<file path="config.mk">
export PLATFORM = asap7
export DESIGN_NAME = mcdt_formatter_flat
export DESIGN_NICKNAME = d
export VERILOG_FILES = /design/src/rtl/mcdt_formatter_if.sv /design/src/rtl/mcdt_formatter.sv /design/src/flat_wrapper.sv
export SDC_FILE = /design/constraint.sdc
export NUM_CORES = 2
export LEC_CHECK = 0
export BUFFER_PORTS_ARGS = -buffer_cell BUFx2_ASAP7_75t_R
export CORE_AREA = 1 1 60.6 37
export CORNER = BC
export DETAILED_ROUTE_END_ITERATION = 6
export DIE_AREA = 0 0 61.6 38
export GPL_TIMING_DRIVEN = 1
export PLACE_DENSITY = 0.73
export SLEW_MARGIN = 40
export SYNTH_ARGS = -nofsm -noshare
export SYNTH_HDL_FRONTEND = slang
export SYNTH_SLANG_ARGS = --single-unit
</file>
<file path="constraint.sdc">
# times in ps, capacitances in fF
create_clock -name clk_i -period 420 [get_ports clk_i]
set_clock_uncertainty 20 [all_clocks]
set_input_delay 84 -clock clk_i [delete_from_list [all_inputs] [get_ports clk_i]]
set_output_delay 84 -clock clk_i [all_outputs]
set_load 1 [all_outputs]
</file>
<file path="src/rtl/mcdt_formatter_if.sv">
// mcdt_formatter bus interface: merged mcdt input stream plus the packet output bus.
// The slave modport is the formatter's view and the master modport is the
// upstream/consumer side. FMT_DROP_CNT_EN adds the per-channel drop counter bus.
interface mcdt_formatter_if;
    logic [31:0] mcdt_data_i;
    logic        mcdt_val_i;
    logic [1:0]  mcdt_id_i;
    logic        fmt_req_o;
    logic        fmt_grant_i;
    logic [1:0]  fmt_chid_o;
    logic [31:0] fmt_data_o;
    logic        fmt_start_o;
    logic        fmt_end_o;
    logic [2:0]  fmt_ovf_o;
    logic        fmt_id_err_o;
`ifdef FMT_DROP_CNT_EN
    logic [23:0] fmt_drop_cnt_o;

    modport master (
        output mcdt_data_i, mcdt_val_i, mcdt_id_i, fmt_grant_i,
        input  fmt_req_o, fmt_chid_o, fmt_data_o, fmt_start_o, fmt_end_o,
               fmt_ovf_o, fmt_id_err_o, fmt_drop_cnt_o
    );

    modport slave (
        input  mcdt_data_i, mcdt_val_i, mcdt_id_i, fmt_grant_i,
        output fmt_req_o, fmt_chid_o, fmt_data_o, fmt_start_o, fmt_end_o,
               fmt_ovf_o, fmt_id_err_o, fmt_drop_cnt_o
    );
`else
    modport master (
        output mcdt_data_i, mcdt_val_i, mcdt_id_i, fmt_grant_i,
        input  fmt_req_o, fmt_chid_o, fmt_data_o, fmt_start_o, fmt_end_o,
               fmt_ovf_o, fmt_id_err_o
    );

    modport slave (
        input  mcdt_data_i, mcdt_val_i, mcdt_id_i, fmt_grant_i,
        output fmt_req_o, fmt_chid_o, fmt_data_o, fmt_start_o, fmt_end_o,
               fmt_ovf_o, fmt_id_err_o
    );
`endif
endinterface

</file>
<file path="src/rtl/mcdt_formatter.sv">
// mcdt_formatter: captures the merged mcdt stream into three per-channel FIFOs and
// emits fixed-length single-channel packets round-robin under a req/grant handshake.
// Writes to a full FIFO are dropped and flagged in a sticky per-channel overflow bit.
// Optional feature macro FMT_DROP_CNT_EN: adds three 8-bit saturating drop counters.
module mcdt_formatter #(
    parameter int DEPTH   = 16,
    parameter int PKT_LEN = 4
) (
    input logic             clk_i,
    input logic             rstn_i,
    mcdt_formatter_if.slave bus
);

    localparam int AW = $clog2(DEPTH);
    localparam int CW = AW + 1;
    localparam int BW = $clog2(PKT_LEN + 1);
    localparam logic [CW-1:0] FULL_CNT  = CW'(DEPTH);
    localparam logic [CW-1:0] PKT_CNT   = CW'(PKT_LEN);
    localparam logic [BW-1:0] LAST_BEAT = BW'(PKT_LEN - 1);
    localparam logic [BW-1:0] DONE_BEAT = BW'(PKT_LEN);

    typedef enum logic [1:0] {IDLE, REQ, SEND} state_t;

    state_t      state_q, state_d;
    logic [1:0]  chid_q, chid_d;
    logic [1:0]  rr_q, rr_d;
    logic [BW-1:0] beat_q, beat_d;
    logic        req_q, req_d;
    logic        start_q, start_d;
    logic        end_q, end_d;
    logic [31:0] data_q, data_d;
    logic        pop;

    logic [31:0]   mem [3][DEPTH];
    logic [CW-1:0] count_q [3];
    logic [AW-1:0] wr_ptr_q [3];
    logic [AW-1:0] rd_ptr_q [3];

    logic [2:0]  push_sel;
    logic [2:0]  pop_sel;
    logic [2:0]  drop_sel;
    logic        id_bad;
    logic [2:0]  elig;
    logic        any_elig;
    logic [1:0]  pick_ch;
    logic [1:0]  scan_ch;
    logic [31:0] pop_data;
    logic [2:0]  ovf_q;
    logic        id_err_q;

    function automatic logic [1:0] next_ch(input logic [1:0] ch);
        return (ch == 2'd2) ? 2'd0 : ch + 2'd1;
    endfunction

    // Decide per channel whether this cycle's write is stored, dropped, or whether a pop happens
    always_comb begin
        push_sel = '0;
        drop_sel = '0;
        pop_sel  = '0;
        id_bad   = bus.mcdt_val_i && (bus.mcdt_id_i == 2'd3);
        for (int c = 0; c < 3; c++) begin
            pop_sel[c] = pop && (chid_q == 2'(c));
            if (bus.mcdt_val_i && (bus.mcdt_id_i == 2'(c))) begin
                if ((count_q[c] != FULL_CNT) || pop_sel[c]) begin
                    push_sel[c] = 1'b1;
                end else begin
                    drop_sel[c] = 1'b1;
                end
            end
        end
    end

    // A channel may request the bus once it holds at least one full packet
    always_comb begin
        elig = '0;
        for (int c = 0; c < 3; c++) begin
            elig[c] = (count_q[c] >= PKT_CNT);
        end
    end

    // Scan from the round-robin pointer upward for the first eligible channel
    always_comb begin
        any_elig = 1'b0;
        pick_ch  = rr_q;
        scan_ch  = rr_q;
        for (int i = 0; i < 3; i++) begin
            if (!any_elig && elig[scan_ch]) begin
                any_elig = 1'b1;
                pick_ch  = scan_ch;
            end
            scan_ch = next_ch(scan_ch);
        end
    end

    // Head-of-FIFO word of the channel currently owning the bus
    always_comb begin
        pop_data = '0;
        for (int c = 0; c < 3; c++) begin
            if (chid_q == 2'(c)) begin
                pop_data = mem[c][rd_ptr_q[c]];
            end
        end
    end

    // FIFO storage is not reset; emptiness is tracked by the counts alone
    always_ff @(posedge clk_i) begin
        for (int c = 0; c < 3; c++) begin
            if (push_sel[c]) begin
                mem[c][wr_ptr_q[c]] <= bus.mcdt_data_i;
            end
        end
    end

    // FIFO pointers and occupancy counts
    always_ff @(posedge clk_i or negedge rstn_i) begin
        if (!rstn_i) begin
            for (int c = 0; c < 3; c++) begin
                count_q[c]  <= '0;
                wr_ptr_q[c] <= '0;
                rd_ptr_q[c] <= '0;
            end
        end else begin
            for (int c = 0; c < 3; c++) begin
                if (push_sel[c]) begin
                    wr_ptr_q[c] <= wr_ptr_q[c] + AW'(1);
                end
                if (pop_sel[c]) begin
                    rd_ptr_q[c] <= rd_ptr_q[c] + AW'(1);
                end
                case ({push_sel[c], pop_sel[c]})
                    2'b10:   count_q[c] <= count_q[c] + CW'(1);
                    2'b01:   count_q[c] <= count_q[c] - CW'(1);
                    default: count_q[c] <= count_q[c];
                endcase
            end
        end
    end

    // Sticky error flags: overflow per channel and illegal channel id
    always_ff @(posedge clk_i or negedge rstn_i) begin
        if (!rstn_i) begin
            ovf_q    <= '0;
            id_err_q <= 1'b0;
        end else begin
            ovf_q    <= ovf_q | drop_sel;
            id_err_q <= id_err_q | id_bad;
        end
    end

`ifdef FMT_DROP_CNT_EN
    logic [7:0] drop_cnt_q [3];

    // Saturating per-channel count of dropped writes
    always_ff @(posedge clk_i or negedge rstn_i) begin
        if (!rstn_i) begin
            for (int c = 0; c < 3; c++) begin
                drop_cnt_q[c] <= '0;
            end
        end else begin
            for (int c = 0; c < 3; c++) begin
                if (drop_sel[c] && (drop_cnt_q[c] != 8'hFF)) begin
                    drop_cnt_q[c] <= drop_cnt_q[c] + 8'd1;
                end
            end
        end
    end

    assign bus.fmt_drop_cnt_o = {drop_cnt_q[2], drop_cnt_q[1], drop_cnt_q[0]};
`endif

    // State register plus the registered packet outputs and bookkeeping
    always_ff @(posedge clk_i or negedge rstn_i) begin
        if (!rstn_i) begin
            state_q <= IDLE;
            chid_q  <= '0;
            rr_q    <= '0;
            beat_q  <= '0;
            req_q   <= 1'b0;
            start_q <= 1'b0;
            end_q   <= 1'b0;
            data_q  <= '0;
        end else begin
            state_q <= state_d;
            chid_q  <= chid_d;
            rr_q    <= rr_d;
            beat_q  <= beat_d;
            req_q   <= req_d;
            start_q <= start_d;
            end_q   <= end_d;
            data_q  <= data_d;
        end
    end

    // Next-state logic: IDLE picks a channel, REQ waits for grant, SEND streams the packet
    always_comb begin
        state_d = state_q;
        case (state_q)
            IDLE:    if (any_elig) state_d = REQ;
            REQ:     if (bus.fmt_grant_i) state_d = SEND;
            SEND:    if (beat_q == DONE_BEAT) state_d = IDLE;
            default: state_d = IDLE;
        endcase
    end

    // Output logic: beats are loaded into the output registers at the edge that pops them
    always_comb begin
        chid_d  = chid_q;
        rr_d    = rr_q;
        beat_d  = beat_q;
        req_d   = 1'b0;
        start_d = 1'b0;
        end_d   = 1'b0;
        data_d  = '0;
        pop     = 1'b0;
        case (state_q)
            IDLE: begin
                if (any_elig) begin
                    chid_d = pick_ch;
                    req_d  = 1'b1;
                end
            end
            REQ: begin
                if (bus.fmt_grant_i) begin
                    pop     = 1'b1;
                    data_d  = pop_data;
                    start_d = 1'b1;
                    beat_d  = BW'(1);
                end else begin
                    req_d = 1'b1;
                end
            end
            SEND: begin
                if (beat_q != DONE_BEAT) begin
                    pop    = 1'b1;
                    data_d = pop_data;
                    end_d  = (beat_q == LAST_BEAT);
                    beat_d = beat_q + BW'(1);
                end else begin
                    beat_d = '0;
                    rr_d   = next_ch(chid_q);
                end
            end
            default: begin
                beat_d = '0;
            end
        endcase
    end

    assign bus.fmt_req_o    = req_q;
    assign bus.fmt_chid_o   = chid_q;
    assign bus.fmt_data_o   = data_q;
    assign bus.fmt_start_o  = start_q;
    assign bus.fmt_end_o    = end_q;
    assign bus.fmt_ovf_o    = ovf_q;
    assign bus.fmt_id_err_o = id_err_q;

endmodule

</file>
<file path="src/flat_wrapper.sv">
// flat-port wrapper written by rule: the top's interface ports become plain ports
module mcdt_formatter_flat 
#(
    parameter int DEPTH   = 16,
    parameter int PKT_LEN = 4
)
  (clk_i, rstn_i, bus_mcdt_data_i, bus_mcdt_val_i, bus_mcdt_id_i, bus_fmt_grant_i, bus_fmt_req_o, bus_fmt_chid_o, bus_fmt_data_o, bus_fmt_start_o, bus_fmt_end_o, bus_fmt_ovf_o, bus_fmt_id_err_o);
  mcdt_formatter_if bus_i ();
  input logic clk_i;
  input logic rstn_i;
  input wire logic [$bits(bus_i.mcdt_data_i)-1:0] bus_mcdt_data_i;
  input wire logic [$bits(bus_i.mcdt_val_i)-1:0] bus_mcdt_val_i;
  input wire logic [$bits(bus_i.mcdt_id_i)-1:0] bus_mcdt_id_i;
  input wire logic [$bits(bus_i.fmt_grant_i)-1:0] bus_fmt_grant_i;
  output wire logic [$bits(bus_i.fmt_req_o)-1:0] bus_fmt_req_o;
  output wire logic [$bits(bus_i.fmt_chid_o)-1:0] bus_fmt_chid_o;
  output wire logic [$bits(bus_i.fmt_data_o)-1:0] bus_fmt_data_o;
  output wire logic [$bits(bus_i.fmt_start_o)-1:0] bus_fmt_start_o;
  output wire logic [$bits(bus_i.fmt_end_o)-1:0] bus_fmt_end_o;
  output wire logic [$bits(bus_i.fmt_ovf_o)-1:0] bus_fmt_ovf_o;
  output wire logic [$bits(bus_i.fmt_id_err_o)-1:0] bus_fmt_id_err_o;
  assign bus_i.mcdt_data_i = bus_mcdt_data_i;
  assign bus_i.mcdt_val_i = bus_mcdt_val_i;
  assign bus_i.mcdt_id_i = bus_mcdt_id_i;
  assign bus_i.fmt_grant_i = bus_fmt_grant_i;
  assign bus_fmt_req_o = bus_i.fmt_req_o;
  assign bus_fmt_chid_o = bus_i.fmt_chid_o;
  assign bus_fmt_data_o = bus_i.fmt_data_o;
  assign bus_fmt_start_o = bus_i.fmt_start_o;
  assign bus_fmt_end_o = bus_i.fmt_end_o;
  assign bus_fmt_ovf_o = bus_i.fmt_ovf_o;
  assign bus_fmt_id_err_o = bus_i.fmt_id_err_o;
  mcdt_formatter #(.DEPTH(DEPTH), .PKT_LEN(PKT_LEN)) u_core (.clk_i(clk_i), .rstn_i(rstn_i), .bus(bus_i));
endmodule
</file>
==> metrics.yaml <==
timing:
  timing_hold_violations_final: 0
  relSlewSlack: 0.1992
  period_share: 0.9508
  worst_pin_slew_ps: 256.2
  rsz0062_at_grt: "false"
  setup_viol: 0
  drv_slew: 0
  final.setup.tns_ps: 0
  fmax_ghz: 2.504
  post-route-min-period_ps: 399.4
floorplan:
  initial_core_util: 0.5458
  core_um2: 2139
  row_count: 133
  dieArea_um2: 2341
  die_h_um: 38
  io_pins: 79
  die-width_um: 61.60
logic_synthesis:
  synth_warnings: 2
  synthTopCellsByArea: "DFFHQNx1 (38%), AND4x1 (12%), AOI21x1 (9.0%)"
  mappedNetlistArea_um2: 1167
  synthFlopType: "DFFHQNx1"
  yosysTopAreaCellShare: 0.3837
  yosys-top-cells-count: "DFFHQNx1 (1536), AND4x1 (1391), BUFx2 (1043)"
  yosysMostFrequentCell: "DFFHQNx1"
  async_flop_share: 0.05360
  synth.distinct_cells: 44
  ys_seq_area_frac: 0.4119
  yosys.area.top_type: "DFFHQNx1"
  avgSynthCellArea_um2: 0.1275
  synthCells: 9159
  ys_ff_latch: 1623
grt:
  grt_pass1_wl_mm: 52.02
  grt_max_degree: 240
  grt_pass1_vias: 77404
  grt-ovfl-total: 0
  grt_usage: 0.1836
clock_tree:
  clkTransAtPathRegs_ps: 17
  htreeDepth: 3
  root_buffer: "BUFx16f"
  clock_latency_ps: 87
  cts_tree: "done"
  cts_sinks: 1623
  cts_buffer_depth: 3
  postCtsResizedCells: 0
  cts_buffers: 77
drt:
  dr.pass1.iters: 6
  wirelength_mm: 37.57
  wl_per_cell_um: 4.100
  vias: 93517
  vias_per_cell: 10.21
  ant_nets: 0
  drt_iter0_drc: 2833
  drc: 0
finish:
  regArea_um2: 480.9
  nets: 8745
  syn_to_final_growth_pct: 2.327
  fillers: 10268
  multi_input_area_um2: 566.4
  final_cell_area_um2: 1195
  drive_above_1_share: 0.1925
  antenna_cells: 0
pwr:
  p_leak_uw: 0.7839
  p_per_area_nw_per_um2: 23670
  peakVddDrop_mv: 12.67
place:
  gp_congestion: 0.6337
  portBuffers: 78
  dpl_cell_area_um2: 1147
  hpwl_mm: 23.27
hold_path:
  hold_class: "reg2reg"
  worstHoldStart: "u_core.mem[0][2]$_DFFE_PP_"
worst_setup_path:
  reg2reg_from: "u_core.state_q[1]$_DFFE_PN0P_"
  worstSetupStartpoint: "u_core.state_q[1]$_DFFE_PN0P_"
  cp.required_ps: 469
  path_max_fanout: 140
  rrSetupSlack_ps: 21
  criticalPathCategory: "reg2reg"
  startpoint_type: "flop"
  worst_ep_arrival_time_ps: 449
  crit_path_end_kind: "flop"
status:
  status: "complete, no violations"
run:
  cap_violations: 0
-- kinds of logic (layout without fill, tap and decap cells) --
group | after synthesis | in the layout | share of synthesized area
xor gates and xnor gates | 30 | 30 | 0.004122
AOI/OAI and AO/OA | 2691 | 2691 | 0.2474
and+or+nand+nor | 2821 | 2821 | 0.2322
DFF | 1623 | 1623 | 0.4119
other | 1 | 87 | 0.00003747
buffers and inverters | 1987 | 1504 | 0.1032
adders and majority gates | 6 | 6 | 0.001049
-- path summary, 6_finish.rpt --
| kind | end | cells past startpoint |
|---|---|---|
| min in group asynchronous | u_core.rd_ptr_q[6]$_DFFE_PN0P_ | 4 |
| max | u_core.mem[0][1409]$_DFFE_PP_ | 9 |
| min | u_core.mem[0][2]$_DFFE_PP_ | 1 |
| min reg2reg | u_core.mem[0][2]$_DFFE_PP_ | 1 |
| max in group asynchronous | u_core.wr_ptr_q[9]$_DFFE_PN0P_ | 5 |
| max reg2reg | u_core.mem[0][1409]$_DFFE_PP_ | 9 |
-- repair_timing --
item / 4_1_cts / 5_1_grt
setup buffers: 0 / 0
hold buffers: 10 / 0
endpoints found under the hold margin: 39 / 0
-- worst max-delay path: stages (launching register included) --
cell	delay [ps]
DFFASRHQNx1	58
INVx1	21
AND2x2	25
AOI21x1	23
INVx3	25
AO21x2	46
BUFx24	26
BUFx24	24
AND4x1	34
AOI21x1	10
-- state kept, by name, indices dropped and copies added (netlist names), 2 cells and up --
signal / count
u_core.mem: 1536
u_core.bus.fmt_data_o: 32
u_core.count_q: 15
u_core.rd_ptr_q: 12
u_core.wr_ptr_q: 12
u_core.beat_q: 3
u_core.bus.fmt_ovf_o: 3
u_core.bus.fmt_chid_o: 2
u_core.rr_q: 2
u_core.state_q: 2
-- per-stage QoR --
stage | setup WS [ps] | power [uW] | hold WS, ps | utilization | cells
after global routing | 22.88 | 28730 | 12.86 | 0.5585 | 9163
final | 20.65 | 28270 | 14.93 | 0.5585 | 9163
after floorplan | 85.57 | 21300 | 13.35 | - | 9245
after detailed placement | 44.85 | 23000 | 14.49 | 0.5364 | 9002
after global placement | 46.91 | 22870 | 14.22 | 0.5364 | 9002
after CTS | 55.14 | 27880 | 1.977 | 0.5570 | 9152
-- routing by layer --
layer  wire length, um  global-route usage  up-vias  share of wire
M7                  10                   0        -        0.00027
M6                  70            0.001481        6         0.0019
M5                1202             0.03672       49          0.032
M4                8811              0.1194      875           0.23
M3               15830              0.3240    10648           0.42
M2               11640              0.4298    50329           0.31
M1                   -                   -    31610              -
-- layout make-up --
class / count / area share
tie cells: 87 / 0.003186
clock inverters: 13 / 0.001233
multi-input cells: 5548 / 0.4741
inverters: 885 / 0.03252
clock buffers: 127 / 0.03518
well taps: 401 / 0.009789
flip-flops and latches: 1623 / 0.4026
repair buffers: 479 / 0.04138
-- power by group --
part	leakage, uW	internal, uW	switching [uW]	total, uW
registers	0.231	10100	1600	11700
clock network	0.0436	2980	2130	5110
logic	0.509	5260	6200	11500
total	0.784	18300	9930	28300
-- placed cells by master (no fill, tap or decap), types with 11 or more instances in the layout --
master	n
BUFx6f	78
AND3x1	85
AO21x1	801
OR3x1	232
NOR2x1	129
DFFHQNx1	1536
XNOR2x2	30
OA211x2	660
BUFx4f	13
NAND2x1	640
OA21x2	236
DFFASRHQNx1	87
BUFx12	13
AO32x1	28
AND4x1	1391
INVx1	877
OR5x1	19
AND2x2	100
AO221x1	17
AOI21x1	896
BUFx3	300
AOI22x1	11
OR4x1	203
BUFx2	102
BUFx24	90
OAI21x1	14
TIEHIx1	87
Power figures use the tool's default switching activity.
